[src/rtl/mkgauss_ctrl_if.sv]
// Streaming bundle around mkgauss_ctrl: random-word source, sampler r1/r2 and val,
// and the downstream sample output. The controller is the master side.
interface mkgauss_ctrl_if #(
    parameter int MAX_LOGN = 10
);
    logic                rnd_valid;
    logic                rnd_ready;
    logic [63:0]         rnd_data;
    logic                r1_valid;
    logic [63:0]         r1;
    logic                r2_valid;
    logic [63:0]         r2;
    logic                val_valid;
    logic [31:0]         val;
    logic                out_valid;
    logic                out_ready;
    logic [31:0]         out_data;
    logic [MAX_LOGN-1:0] out_idx;

    modport master (
        input  rnd_valid, rnd_data, val_valid, val, out_ready,
        output rnd_ready, r1_valid, r1, r2_valid, r2, out_valid, out_data, out_idx
    );

    modport slave (
        output rnd_valid, rnd_data, val_valid, val, out_ready,
        input  rnd_ready, r1_valid, r1, r2_valid, r2, out_valid, out_data, out_idx
    );
endinterface

[src/rtl/mkgauss_ctrl.sv]
// Batch sequencer for the mkgauss sampler: feeds r1/r2 word pairs, buffers the
// returned samples in a small FIFO and streams them out with an index.
module mkgauss_ctrl #(
    parameter int FIFO_DEPTH = 4,
    parameter int MAX_LOGN   = 10
) (
    input  logic           clk,
    input  logic           rst_n,
    input  logic           start,
    input  logic [3:0]     logn,
    input  logic           abort,
    output logic           busy,
    output logic           done,
    output logic           err,
    mkgauss_ctrl_if.master bus
);
    localparam int AW = $clog2(FIFO_DEPTH);
    localparam int CW = AW + 1;
    localparam int SW = CW + 1;
    localparam int NW = MAX_LOGN + 1;

    typedef enum logic [1:0] {IDLE, ISSUE_R1, ISSUE_R2, DRAIN} state_t;

    state_t        state_q, state_d;
    logic [NW-1:0] n_q, n_d;
    logic [NW-1:0] issued_q, issued_d;
    logic [NW-1:0] delivered_q, delivered_d;
    logic [CW-1:0] inflight_q, inflight_d;
    logic [CW-1:0] count_q, count_d;
    logic [AW-1:0] wr_ptr_q, wr_ptr_d;
    logic [AW-1:0] rd_ptr_q, rd_ptr_d;
    logic [31:0]   mem_q [FIFO_DEPTH];
    logic [31:0]   mem_d [FIFO_DEPTH];
    logic          busy_q, busy_d;
    logic          done_q, done_d;
    logic          err_q, err_d;
    logic          r1_valid_q, r1_valid_d;
    logic          r2_valid_q, r2_valid_d;
    logic [63:0]   r1_q, r1_d;
    logic [63:0]   r2_q, r2_d;

    logic credit;
    logic rnd_ready;
    logic rnd_fire;
    logic out_valid;
    logic pop;
    logic fifo_full;
    logic accept_val;
    logic push;
    logic overflow;

    // Samples already requested but not yet returned must all fit in the FIFO,
    // because the sampler cannot be stalled.
    assign credit     = ({1'b0, inflight_q} + {1'b0, count_q}) < SW'(FIFO_DEPTH);
    assign rnd_ready  = (state_q == ISSUE_R1) ? credit : (state_q == ISSUE_R2);
    assign rnd_fire   = bus.rnd_valid & rnd_ready;
    assign out_valid  = (count_q != '0);
    assign pop        = out_valid & bus.out_ready;
    assign fifo_full  = (count_q == CW'(FIFO_DEPTH));
    assign accept_val = bus.val_valid & (inflight_q != '0);
    assign push       = accept_val & (~fifo_full | pop);
    assign overflow   = accept_val & fifo_full & ~pop;

    always_comb begin
        state_d     = state_q;
        n_d         = n_q;
        issued_d    = issued_q;
        delivered_d = delivered_q;
        inflight_d  = inflight_q;
        count_d     = count_q;
        wr_ptr_d    = wr_ptr_q;
        rd_ptr_d    = rd_ptr_q;
        mem_d       = mem_q;
        busy_d      = busy_q;
        done_d      = 1'b0;
        err_d       = err_q;
        r1_valid_d  = 1'b0;
        r2_valid_d  = 1'b0;
        r1_d        = r1_q;
        r2_d        = r2_q;

        if (push) begin
            mem_d[wr_ptr_q] = bus.val;
            wr_ptr_d        = wr_ptr_q + AW'(1);
        end
        if (pop) begin
            rd_ptr_d    = rd_ptr_q + AW'(1);
            delivered_d = delivered_q + NW'(1);
        end
        if (push && !pop) begin
            count_d = count_q + CW'(1);
        end else if (pop && !push) begin
            count_d = count_q - CW'(1);
        end
        if (accept_val) begin
            inflight_d = inflight_q - CW'(1);
        end
        if (overflow) begin
            err_d = 1'b1;
        end

        case (state_q)
            IDLE: begin
                if (start) begin
                    if (32'(logn) > MAX_LOGN) begin
                        err_d = 1'b1;
                    end else begin
                        n_d         = NW'(1) << logn;
                        issued_d    = '0;
                        delivered_d = '0;
                        err_d       = 1'b0;
                        busy_d      = 1'b1;
                        state_d     = ISSUE_R1;
                    end
                end
            end
            ISSUE_R1: begin
                if (rnd_fire) begin
                    r1_d       = bus.rnd_data;
                    r1_valid_d = 1'b1;
                    state_d    = ISSUE_R2;
                end
            end
            ISSUE_R2: begin
                if (rnd_fire) begin
                    r2_d       = bus.rnd_data;
                    r2_valid_d = 1'b1;
                    inflight_d = inflight_d + CW'(1);
                    issued_d   = issued_q + NW'(1);
                    state_d    = (issued_q + NW'(1) == n_q) ? DRAIN : ISSUE_R1;
                end
            end
            DRAIN: begin
                if (delivered_q == n_q) begin
                    done_d  = 1'b1;
                    busy_d  = 1'b0;
                    state_d = IDLE;
                end
            end
            default: state_d = IDLE;
        endcase

        // Abort wins over everything; late sampler returns then hit the zero-inflight drop path.
        if (abort) begin
            state_d    = IDLE;
            count_d    = '0;
            wr_ptr_d   = '0;
            rd_ptr_d   = '0;
            inflight_d = '0;
            busy_d     = 1'b0;
            done_d     = 1'b0;
            r1_valid_d = 1'b0;
            r2_valid_d = 1'b0;
        end
    end

    always_ff @(posedge clk or negedge rst_n) begin
        if (!rst_n) begin
            state_q     <= IDLE;
            n_q         <= '0;
            issued_q    <= '0;
            delivered_q <= '0;
            inflight_q  <= '0;
            count_q     <= '0;
            wr_ptr_q    <= '0;
            rd_ptr_q    <= '0;
            for (int i = 0; i < FIFO_DEPTH; i++) begin
                mem_q[i] <= '0;
            end
            busy_q      <= 1'b0;
            done_q      <= 1'b0;
            err_q       <= 1'b0;
            r1_valid_q  <= 1'b0;
            r2_valid_q  <= 1'b0;
            r1_q        <= '0;
            r2_q        <= '0;
        end else begin
            state_q     <= state_d;
            n_q         <= n_d;
            issued_q    <= issued_d;
            delivered_q <= delivered_d;
            inflight_q  <= inflight_d;
            count_q     <= count_d;
            wr_ptr_q    <= wr_ptr_d;
            rd_ptr_q    <= rd_ptr_d;
            mem_q       <= mem_d;
            busy_q      <= busy_d;
            done_q      <= done_d;
            err_q       <= err_d;
            r1_valid_q  <= r1_valid_d;
            r2_valid_q  <= r2_valid_d;
            r1_q        <= r1_d;
            r2_q        <= r2_d;
        end
    end

    assign busy          = busy_q;
    assign done          = done_q;
    assign err           = err_q;
    assign bus.rnd_ready = rnd_ready;
    assign bus.r1_valid  = r1_valid_q;
    assign bus.r1        = r1_q;
    assign bus.r2_valid  = r2_valid_q;
    assign bus.r2        = r2_q;
    assign bus.out_valid = out_valid;
    assign bus.out_data  = out_valid ? mem_q[rd_ptr_q] : '0;
    assign bus.out_idx   = delivered_q[MAX_LOGN-1:0];
endmodule

[src/flat_wrapper.sv]
// flat-port wrapper written by rule: the top's interface ports become plain ports
module mkgauss_ctrl_flat 
#(
    parameter int FIFO_DEPTH = 4,
    parameter int MAX_LOGN   = 10
)
  (clk, rst_n, start, logn, abort, busy, done, err, bus_rnd_valid, bus_rnd_data, bus_val_valid, bus_val, bus_out_ready, bus_rnd_ready, bus_r1_valid, bus_r1, bus_r2_valid, bus_r2, bus_out_valid, bus_out_data, bus_out_idx);
  mkgauss_ctrl_if #(.MAX_LOGN(MAX_LOGN)) bus_i ();
  input  logic clk;
  input  logic rst_n;
  input  logic start;
  input  logic [3:0] logn;
  input  logic abort;
  output logic busy;
  output logic done;
  output logic err;
  input wire logic [$bits(bus_i.rnd_valid)-1:0] bus_rnd_valid;
  input wire logic [$bits(bus_i.rnd_data)-1:0] bus_rnd_data;
  input wire logic [$bits(bus_i.val_valid)-1:0] bus_val_valid;
  input wire logic [$bits(bus_i.val)-1:0] bus_val;
  input wire logic [$bits(bus_i.out_ready)-1:0] bus_out_ready;
  output wire logic [$bits(bus_i.rnd_ready)-1:0] bus_rnd_ready;
  output wire logic [$bits(bus_i.r1_valid)-1:0] bus_r1_valid;
  output wire logic [$bits(bus_i.r1)-1:0] bus_r1;
  output wire logic [$bits(bus_i.r2_valid)-1:0] bus_r2_valid;
  output wire logic [$bits(bus_i.r2)-1:0] bus_r2;
  output wire logic [$bits(bus_i.out_valid)-1:0] bus_out_valid;
  output wire logic [$bits(bus_i.out_data)-1:0] bus_out_data;
  output wire logic [$bits(bus_i.out_idx)-1:0] bus_out_idx;
  assign bus_i.rnd_valid = bus_rnd_valid;
  assign bus_i.rnd_data = bus_rnd_data;
  assign bus_i.val_valid = bus_val_valid;
  assign bus_i.val = bus_val;
  assign bus_i.out_ready = bus_out_ready;
  assign bus_rnd_ready = bus_i.rnd_ready;
  assign bus_r1_valid = bus_i.r1_valid;
  assign bus_r1 = bus_i.r1;
  assign bus_r2_valid = bus_i.r2_valid;
  assign bus_r2 = bus_i.r2;
  assign bus_out_valid = bus_i.out_valid;
  assign bus_out_data = bus_i.out_data;
  assign bus_out_idx = bus_i.out_idx;
  mkgauss_ctrl #(.FIFO_DEPTH(FIFO_DEPTH), .MAX_LOGN(MAX_LOGN)) u_core (.clk(clk), .rst_n(rst_n), .start(start), .logn(logn), .abort(abort), .busy(busy), .done(done), .err(err), .bus(bus_i));
endmodule
[config.mk]
export PLATFORM = asap7
export DESIGN_NAME = mkgauss_ctrl_flat
export DESIGN_NICKNAME = d
export VERILOG_FILES = /design/src/rtl/mkgauss_ctrl_if.sv /design/src/rtl/mkgauss_ctrl.sv /design/src/flat_wrapper.sv
export SDC_FILE = /design/constraint.sdc
export NUM_CORES = 1
export LEC_CHECK = 0
export BUFFER_PORTS_ARGS = -buffer_cell BUFx2_ASAP7_75t_R
export CORE_AREA = 3 3 22.7 22.9
export CORNER = TC
export CTS_CLUSTER_SIZE = 30
export DETAILED_ROUTE_END_ITERATION = 10
export DIE_AREA = 0 0 25.7 25.9
export HOLD_SLACK_MARGIN = 5.0
export PLACE_DENSITY = 0.92
export SETUP_SLACK_MARGIN = 10.0
export SYNTH_ARGS = -nofsm -noshare
export SYNTH_HDL_FRONTEND = slang
export SYNTH_SLANG_ARGS = --single-unit
[constraint.sdc]
# times in ps, capacitances in fF
create_clock -name clk -period 409 [get_ports clk]
set_clock_uncertainty 10 [all_clocks]
set_input_delay 61.35 -clock clk [delete_from_list [all_inputs] [get_ports clk]]
set_output_delay 61.35 -clock clk [all_outputs]
set_load 10 [all_outputs]
==> After elaboration in Yosys (flattened, before gate mapping) <==
Index checks and enable logic that the tools add are counted.
{ "totals": {"ff_bits": 306, "input_bits": 107, "out_inout_bits": 177, "wordCells": 131} }
{ "op_classes": {"n_addsub": 9, "order_cmp": 5, "eq_ne": 14, "n_shift": 1, "mux": 52, "bitwise_logic": 12, "n_reduce_logical": 19} }
{ "op_table": {"columns": ["op", "count"], "rows": [
  ["$bwmux 128", 1],
  ["$mux 32", 4],
  ["$mux 11", 7],
  ["$bmux 32 s2", 1],
  ["$demux 32 s2", 1],
  ["$add 11x1->11 const B", 2],
  ["$eq 11x11->1", 2],
  ["$mux 2", 11],
  ["$pmux 11 s2", 1],
  ["$mux 3", 7],
  ["$mux 1", 17],
  ["$reduce_bool 3->1", 4],
  ["$shl 1x4->11 const A", 1],
  ["$ne 3x2->1 const B", 3],
  ["$pmux 2 s4", 1],
  ["$reduce_and 4->1", 2],
  ["$add 3x1->3 const B", 2],
  ["$and 1x1->1", 6],
  ["$ge 3x3->1 const B", 2],
  ["$ne 3x3->1 const B", 2],
  ["$not 2->3", 2],
  ["$reduce_bool 2->1", 3],
  ["$sub 3x1->3 const B", 2],
  ["$reduce_and 5->1", 1],
  ["18 further kinds", 27]
]} }

==> Depth between registers and ports, before layout <==
Gate-level depths: netlist (run 1).
{ "depth": {"depth_word": 9, "mapped_depth": 10, "ltp_nobuf": 10} }

==> Worst setup path after synthesis (run 1) <==
No wires, ideal clock.
{ "synth_timing": {"path_kind": "flip-flop to flip-flop", "from": "register u_core.count_q[1]", "to": "register u_core.count_q[2]", "arrival_time_ps": 321.9, "t_required_ps": 380.2, "path_slack_ps": 58.3, "stages_incl_launch_ff": 11, "period_less_slack_ps": 350.7, "path_cell_list": "DFFASRHQNx1 -> AND3x1 -> INVx1 -> NAND2x1 -> AND2x2 -> FAx1 -> INVx1 -> AND2x2 -> AO21x1 -> XNOR2x2 -> AND2x2"} }
{ "synth_via": {"elab_chain_len": 7, "word_cells_on_any_way": 16} }
{ "synth_lines": {"columns": ["element", "line", "source"], "rows": [
  ["from (decl)", "mkgauss_ctrl.sv:29", "logic [CW-1:0] count_q, count_d;"],
  ["from (signal assigned)", "mkgauss_ctrl.sv:183", "count_q <= count_d;"],
  ["$reduce_bool 3->1 or $eq 3x3->1 (tied branches)", "mkgauss_ctrl.sv:57, mkgauss_ctrl.sv:59", null],
  ["$and 1x1->1 or $not 1->1 (tied branches)", "mkgauss_ctrl.sv:58, mkgauss_ctrl.sv:61", null],
  ["$or 1x1->1", "mkgauss_ctrl.sv:61", "assign push = accept_val & (~fifo_full | pop);"],
  ["$and 1x1->1", "mkgauss_ctrl.sv:61", null],
  ["$logic_and 1x1->1 or $logic_not 1->1 (tied branches)", "mkgauss_ctrl.sv:90, mkgauss_ctrl.sv:92", null],
  ["$mux 3 or $logic_and 1x1->1 (tied branches)", "mkgauss_ctrl.sv:90, mkgauss_ctrl.sv:92", null],
  ["$mux 3 or $reduce_bool 3->1 (tied branches)", null, null]
]} }
Several ways; a longest one is shown, not always the timed one. The select of a mux whose other input is x is not followed.
A chain may end at the register's enable or synchronous reset.

==> Worst setup path in the final report (run 1) <==
{ "layout_timing": {"from": "register u_core.rd_ptr_q[0]", "to": "output bus_out_data[6]"} }
{ "layout_via": {"elab_chain_len": 5} }
{ "layout_lines": {"columns": ["element", "line", "source"], "rows": [
  ["from (decl)", "mkgauss_ctrl.sv:31", "logic [AW-1:0] rd_ptr_q, rd_ptr_d;"],
  ["from (signal assigned)", "mkgauss_ctrl.sv:185", "rd_ptr_q <= rd_ptr_d;"],
  ["$not 2->3 (implied by the code)", "mkgauss_ctrl.sv:206", "assign bus.out_data = out_valid ? mem_q[rd_ptr_q] : '0;"],
  ["$bmux 32 s2", "mkgauss_ctrl.sv:206", null],
  ["$mux 32 (implied by the code) (2 in a row)", "mkgauss_ctrl.sv:206", null],
  ["$mux 32", "mkgauss_ctrl.sv:206", null],
  ["to (decl)", "flat_wrapper.sv:28", "output wire logic [$bits(bus_i.out_data)-1:0] bus_out_data;"]
]} }
Every way passes these cells. The select of a mux whose other input is x is not followed.

==> summary.md, run 1 <==
| Metric | Value |
|---|---|
| Worst setup SP type | `flip-flop` |
| Cell Count Post-Placement | `2213` |
| Combinational Power Share | `around 60%` |
| Clock Power Share | `~14%` |
| Final Cycle Share | `97.8%` |
| Most common cell after layout, fill and taps aside | `BUFx2` |
| Reg-to-Reg End | `u_core.bus.r2[22]` |
| Vias in the first global route | `16.8k` |
| Fin Setup TNS | `0 ps` |
| M4 Routed Length | `approximately 1.1 mm` |
| Min-delay worst type | `primary input to flip-flop` |
| Peak VDD IR | `about 6.9 mV` |
| Remaining global-route overflow | `0` |
| Most frequent cells in the layout | `498 x BUFx2, 306 x DFFASRHQNx1, 306 x TIEHIx1, 279 x AO21x1, 244 x INVx1` |
| Static leakage | `between 200 and 250 nW` |
| Area growth, synth to finish | `30.0%` |
| Crit path from | `u_core.rd_ptr_q[0]` |
| Largest net degree at the start of global routing | `88` |
| Cells after Synth | `~1.6k` |
| Via count | `18.5k` |
| Reg-to-reg critical path startpoint | `u_core.state_q[1]` |
| R2R setup slack | `between 30 and 40 ps` |
| Final Wtd Congestion | `0.578` |
| Ys async rst share | `100%` |
| Hold path depth | `4` |
| Vias per cell | `roughly 7.3` |
| Final WL | `~6.7 mm` |
| Req. time, crit path | `about 340 ps` |
| First-pass GRT wire length | `9.53 mm` |
| RSZ-0062 raised after global routing | `true` |
| Clock latency on the worst-skew pair | `102 ps` |
| Total CTS buffers | `37` |
| Largest fanout on the critical path | `28` |
| Part of the power in registers | `between 20% and 30%` |
| Final Setup Violations | `0` |
| Post-DP HPWL | `around 3.9 mm` |
| Die W | `25.7 um` |
| Clock slew at reported path FFs | `approximately 16 ps` |
| Finished Layout Cells | `between 2k and 3k` |
| Switching share of power | `between 40% and 50%` |
| Fin. Hold Viols | `0` |
| Final ANT Viol Nets | `0` |
| Synth unique cells | `33` |
| Hold path endpoint | `u_core.mem_q[120]` |
| Clock root cell | `BUFx4` |
| Crit path time final | `400 ps` |
| Cells on worst reg2reg path | `5` |
| Die Ht | `25.9 um` |
| 1st-iter DRT viols | `approximately 630` |
| Yosys warnings | `1` |
| CTS Sinks | `between 300 and 400` |
| Maximum capacitance violations | `0` |
| Slew headroom | `roughly a fifth` |
| Pre-Repair DR Iteration Count | `4` |
| Sequential share of the synthesized area | `a little over half` |
| N_diodes | `0` |
| Setup CP Type | `flip-flop to output port` |
| Die area | `around 670 um2` |
| CTS tree | `built` |
| Wire per inst | `2.63 um` |
| IO Port Bufs | `between 200 and 300` |
| Layout cell share with drive strength beyond 1 | `between 30% and 40%` |
| FF+latch count, synth | `approximately 300` |
| CP Data Arrival Time | `between 300 and 400 ps` |
| Syn_area_per_cell | `around 0.14 um2` |
| Internal power | `between 2 and 3 mW` |
| DR WL M3 | `3.54 mm` |
| I/O Pins | `about 280` |
| Mapped Area | `between 200 and 250 um2` |
| Switch Pwr | `between 2 and 2.5 mW` |
| Clock buffer depth | `3` |
| Starting Density | `between 50% and 60%` |
| Status | `completed` |
| CP Capture Type | `output port` |
| Hold Crit Start | `bus_val[24]` |
| Fmax | `around 2.5 GHz` |
| Net count, final | `between 2k and 2.5k` |
| All-Layer GR Usage | `approximately 11%` |
| DRC Markers | `0` |
| DRT M2 WL | `between 1.5 and 2 mm` |
| Main synth FF type | `DFFASRHQNx1` |
| Row count | `72` |
| Core Footprint | `between 300 and 400 um2` |
| Worst-margin pin slew | `about 250 ps` |
| Power per cell area | `17600 mW/mm2` |
| Max-slew violations | `0` |
| CTS H-Tree Depth | `2` |
==> critical path: stages, from the launching register on <==
cell and delay (ps):
DFFASRHQNx1 60, BUFx6f 33, BUFx10 37, OA211x2 39, OA21x2 27, BUFx6f 22
==> worst max path at each step <==
stage / cells past startpoint / slack, ps / end
finish: 5 / 9 / bus_out_data[6]
global route: 6 / -6 / bus_out_data[14]
CTS: 6 / 6 / bus_out_data[0]
detailed placement: 8 / 34 / u_core.count_q[2]
global placement: 8 / 39 / u_core.count_q[2]
floorplan: 10 / 58 / u_core.count_q[2]
==> synth_stat cells (2+ instances only) <==
cell           n  share of area (%)
AND2x2        80                3.2
AND3x1        88                3.5
AND4x1        11               0.51
AND5x1         3               0.16
AO21x1       279                 11
AO22x1         2               0.12
AO32x1         6               0.32
AOI21x1        3               0.16
BUFx2        109                3.6
BUFx3          5               0.20
DFFASRHQNx1  306                 52
INVx1        246                4.9
NAND2x1       83                3.3
NOR2x1       137                5.4
OA211x2       67                3.5
OA21x2        52                2.4
OAI21x1       12               0.63
OR2x2          9               0.36
OR3x1         17               0.67
OR4x1          8               0.37
OR5x1          4               0.21
XNOR2x2       31                2.2
XOR2x2         2               0.15
==> cells by family after synthesis <==
logic type	share of synthesized area, %
AND/OR/NAND/NOR	17.6
AO/OA/AOI/OAI	18.6
buffers and inverters	8.72
flip-flops	52.4
XOR/XNOR	2.47
adder cells (fa/ha/maj)	0.0923
other	0.0198
==> metrics by stage <==
step / cell area (um2) / hold WS [ps] / total power, mW / worst slack, ps / util, %
floorplan: 235 / 30.2 / 3.46 / 58.3 / -
global placement: 254 / 53.8 / 3.95 / 39.3 / 66.5
detailed placement: 254 / 57.1 / 3.98 / 34.4 / 66.5
CTS: 283 / 5.03 / 4.88 / 5.87 / 74.1
global route: 288 / 4.56 / 5.18 / -5.70 / 75.3
finish: 288 / 10.7 / 5.07 / 9.15 / 75.3
==> what timing repair did <==
action / 4_1_cts / 5_1_grt
gates resized for setup: 88 / 49
setup endpoints to repair: 34 / 33
cloned: 2 / 6
hold endpoints to repair: 330 / 15
hold buffers: 220 / 14
setup buffers: 9 / 5
pin swaps: 3 / 9
==> area by class of cell <==
class                           count  area (um2)
Sequential cell                   306         116
Fill cell                        1400        94.6
Multi-Input combinational cell    902        87.2
Timing Repair Buffer              565        47.0
Tie cell                          306        13.4
Inverter                          246        10.8
Clock buffer                       62        8.95
Tap cell                          144        4.20
Clock inverter                      1      0.0729
==> flip-flops by register name (all words and copies together) (netlist names), 3 cells and up <==
register            cells
u_core.issued_q        11
u_core.count_q          3
u_core.delivered_q     11
u_core.mem_q          128
u_core.inflight_q       3
u_core.bus.r1          64
u_core.bus.r2          64
u_core.n_q             11
==> metal layers <==
metal	track usage (%)	share of wire (%)
M4	4.28	16
M5	4.38	6.8
M7	0	0
M6	0	0.015
M3	24.8	53
M2	20.6	24
==> power by group through the flow <==
| stage | clock, mW | sequential [mW] | combinational (mW) |
|---|---|---|---|
| after floorplan | 0 | 1.34 | 2.12 |
| after global placement | 0 | 1.36 | 2.59 |
| after detailed placement | 0 | 1.37 | 2.61 |
| after CTS | 0.709 | 1.35 | 2.82 |
| after global routing | 0.745 | 1.38 | 3.06 |
| final | 0.718 | 1.37 | 2.98 |
No activity file was read; power rests on OpenSTA's default activity.
==> run 2, diff against run 1 <==
--- a/config.mk
+++ b/config.mk
@@ -6,12 +6,12 @@
 export NUM_CORES = 1
 export LEC_CHECK = 0
-export BUFFER_PORTS_ARGS = -buffer_cell BUFx2_ASAP7_75t_R
-export CORE_AREA = 3 3 22.7 22.9
+export CORE_AREA = 3 3 22.3 22.5
 export CORNER = TC
 export CTS_CLUSTER_SIZE = 30
 export DETAILED_ROUTE_END_ITERATION = 10
-export DIE_AREA = 0 0 25.7 25.9
+export DIE_AREA = 0 0 25.3 25.5
+export DONT_BUFFER_PORTS = 1
 export HOLD_SLACK_MARGIN = 5.0
-export PLACE_DENSITY = 0.92
+export PLACE_DENSITY = 0.88
 export SETUP_SLACK_MARGIN = 10.0
 export SYNTH_ARGS = -nofsm -noshare
--- a/constraint.sdc
+++ b/constraint.sdc
@@ -4,3 +4,3 @@
 set_input_delay 61.35 -clock clk [delete_from_list [all_inputs] [get_ports clk]]
 set_output_delay 61.35 -clock clk [all_outputs]
-set_load 10 [all_outputs]
+set_load 5 [all_outputs]
==> run 2 against run 1 <==
  * Register-to-register slack got worse by 2 ps
  * Routed wire length rose by 0.93%
  * Power down 16%
  * Global-route usage fell by 0.25 points
  * Clock-buffer cell count fell by 1
  * Combinational power is 28% lower
  * Sequential share of layout area grew 0.55 points
  * Final area fell by 1.4%
  * Cell count shrank 0.59%
  * Core utilization grew 1.7 points
  * First-iteration DRC count down 2.2%
==> summary.md, run 2 (synthesis results as in run 1) <==
| Metric | Value |
|---|---|
| Fin Setup TNS | `0 ps (unchanged)` |
| Final Wtd Congestion | `0.575 (-0.40%)` |
| Final ANT Viol Nets | `0 (unchanged)` |
| Post-DP HPWL | `3.61 mm (-7.1%)` |
| Via count | `18.7k (+1.3%)` |
| Starting Density | `60.0% (+2.1 points)` |
| Core Footprint | `369 um2 (-3.6%)` |
| Static leakage | `215 nW (-2.7%)` |
| R2R setup slack | `35 ps (-2 ps)` |
| Largest fanout on the critical path | `4 (-86%)` |
| Req. time, crit path | `338 ps (about the same)` |
| Clock buffer depth | `3 (unchanged)` |
| Reg-to-Reg End | `u_core.bus.r1[24]` |
| Pre-Repair DR Iteration Count | `6 (+2)` |
| Status | `completed` |
| Die area | `645 um2 (-3.1%)` |
| RSZ-0062 raised after global routing | `true` |
| Most common cell after layout, fill and taps aside | `BUFx2` |
| DR WL M3 | `3.35 mm (-5.4%)` |
| DRT M2 WL | `1.65 mm (+2.8%)` |
| Final Setup Violations | `0 (unchanged)` |
| Final WL | `6.73 mm (+0.93%)` |
| I/O Pins | `284 (unchanged)` |
| Gr busiest metal | `M3` |
| DRC Markers | `0 (unchanged)` |
| First-pass GRT wire length | `9.03 mm (-5.3%)` |
| Grt M4 use | `4.65% (+0.38 points)` |
| Min-delay worst type | `primary input to asynchronous set/reset pin` |
| M4 Routed Length | `1.14 mm (+6.7%)` |
| CTS Sinks | `306 (unchanged)` |
| Fmax | `2.56 GHz (+2.4%)` |
| CP Data Arrival Time | `319 ps (-9 ps)` |
| IO Port Bufs | `0 (-100%)` |
| Clock slew at reported path FFs | `16 ps (about the same)` |
| Remaining global-route overflow | `0 (unchanged)` |
| Area growth, synth to finish | `28.3%` |
| CTS tree | `built` |
| All-Layer GR Usage | `10.9% (-0.25 points)` |
| Die W | `25.3 um (-1.6%)` |
| Reg with most FFs | `u_core.mem_q` |
| Wire per inst | `2.68 um (+1.5%)` |
| 1st-iter DRT viols | `617 (-2.2%)` |
| Maximum capacitance violations | `0 (unchanged)` |
| Max reg flops | `128 (unchanged)` |
| Net count, final | `2458 (-0.57%)` |
| Largest net degree at the start of global routing | `307 (+250%)` |
| CTS H-Tree Depth | `2 (unchanged)` |
| Row count | `71 (-1.4%)` |
| M3 Track Usage GR | `22.7% (-2.2 points)` |
| Vias in the first global route | `15.9k (-5.0%)` |
| Die Ht | `25.5 um (-1.5%)` |
| Peak VDD IR | `4.89 mV (-29%)` |
| Fin. Hold Viols | `0 (unchanged)` |
| Cells on worst reg2reg path | `9 (+4)` |
| Final Cycle Share | `95.5% (-2.3 points)` |
| Min Hold Slack | `3.68 ps (-7.02 ps)` |
| Power per cell area | `15000 mW/mm2 (-15%)` |
| Reg-to-reg critical path startpoint | `u_core.count_q[1]` |
| CP Capture Type | `output port` |
| Layout cell share with drive strength beyond 1 | `36.8% (-0.68 points)` |
| Vias per cell | `7.43 (+1.9%)` |
| Setup CP Type | `flip-flop to output port` |
| Crit path time final | `391 ps (-9.31 ps)` |
| M2 usage | `21.0% (+0.39 points)` |
| Worst setup SP type | `flip-flop` |
| N_diodes | `0 (unchanged)` |
| Total CTS buffers | `37 (unchanged)` |
| Most frequent cells in the layout | `522 x BUFx2, 306 x DFFASRHQNx1, 306 x TIEHIx1, 278 x AO21x1, 245 x INVx1` |
| Worst-margin pin slew | `262 ps (+9.26 ps)` |
| Clock root cell | `BUFx4` |
| Clock latency on the worst-skew pair | `100 ps (-2 ps)` |
| Max-slew violations | `0 (unchanged)` |
| Slew headroom | `18.1% (-2.9 points)` |
[run 2: changes by cell type in the layout (fill, tap and decap cells not counted), sizes merged]
| cell | previous run | this run |
|---|---|---|
| INV | 247 | 249 |
| BUF | 627 | 612 |
[run 2: timing repair]
action,4_1_cts,5_1_grt
gates cloned,0,5
pin swaps,0,14
hold buffers,401,106
endpoints found under the hold margin,589,376
setup buffers,6,9
endpoints found under the setup margin,33,33
resized for setup,12,28
[run 2: how the worst max path moves through the flow]
stage	startpoint	to	slack, ps	depth (start not counted)
4_1_cts	u_core.rd_ptr_q[0]	bus_out_data[21]	8	4
5_1_grt	u_core.rd_ptr_q[1]	bus_out_data[8]	5	4
6_report	u_core.count_q[1]	bus_rnd_ready	18	5
3_3_place_gp	u_core.count_q[1]	u_core.count_q[2]	61	10
3_5_place_dp	u_core.count_q[1]	u_core.count_q[2]	59	10
2_1_floorplan	u_core.count_q[1]	u_core.count_q[2]	58	10
[run 2: power breakdown]
group	switching, mW	total, mW	internal (mW)
registers	0.172	1.37	1.20
clock network	0.316	0.716	0.401
logic	1.30	2.16	0.866
total	1.79	4.25	2.47
[run 2: metal layers]
| metal | vias to the layer above | share of wire [%] |
|---|---|---|
| M1 | 6301 | - |
| M2 | 9660 | 25 |
| M3 | 2331 | 50 |
| M4 | 413 | 17 |
| M5 | 6 | 8.7 |
| M6 | 2 | 0.015 |
| M7 | - | 0.059 |
[run 2: critical path, cell delays in order (launching register included)]
cell         delay (ps)
DFFASRHQNx1          71
BUFx3                28
AO211x2              29
AND5x2               46
BUFx6f               21
AO21x2               25
[run 2: metrics by stage]
| stage | setup slack, ps | instance area (um2) | power, mW | cells | utilization, % |
|---|---|---|---|---|---|
| final | 18.5 | 284 | 4.25 | 2517 | 77.0 |
| after global routing | 5.03 | 284 | 4.35 | 2517 | 77.0 |
| after CTS | 7.66 | 272 | 4.03 | 2395 | 73.7 |
| after detailed placement | 59.2 | 233 | 3.09 | 1924 | 63.1 |
| after global placement | 61.4 | 233 | 3.07 | 1924 | 63.1 |
| after floorplan | 58.3 | 235 | 2.92 | 1875 | - |
[run 2: cell type report]
class / instances / area (um2)
clock buffers: 61 / 8.84
clock inverters: 3 / 0.219
fillers: 1246 / 84.9
inverters: 246 / 10.8
multi-input cells: 902 / 86.7
flip-flops and latches: 306 / 116
well taps: 142 / 4.14
tie cells: 306 / 13.4
repair buffers: 551 / 43.6
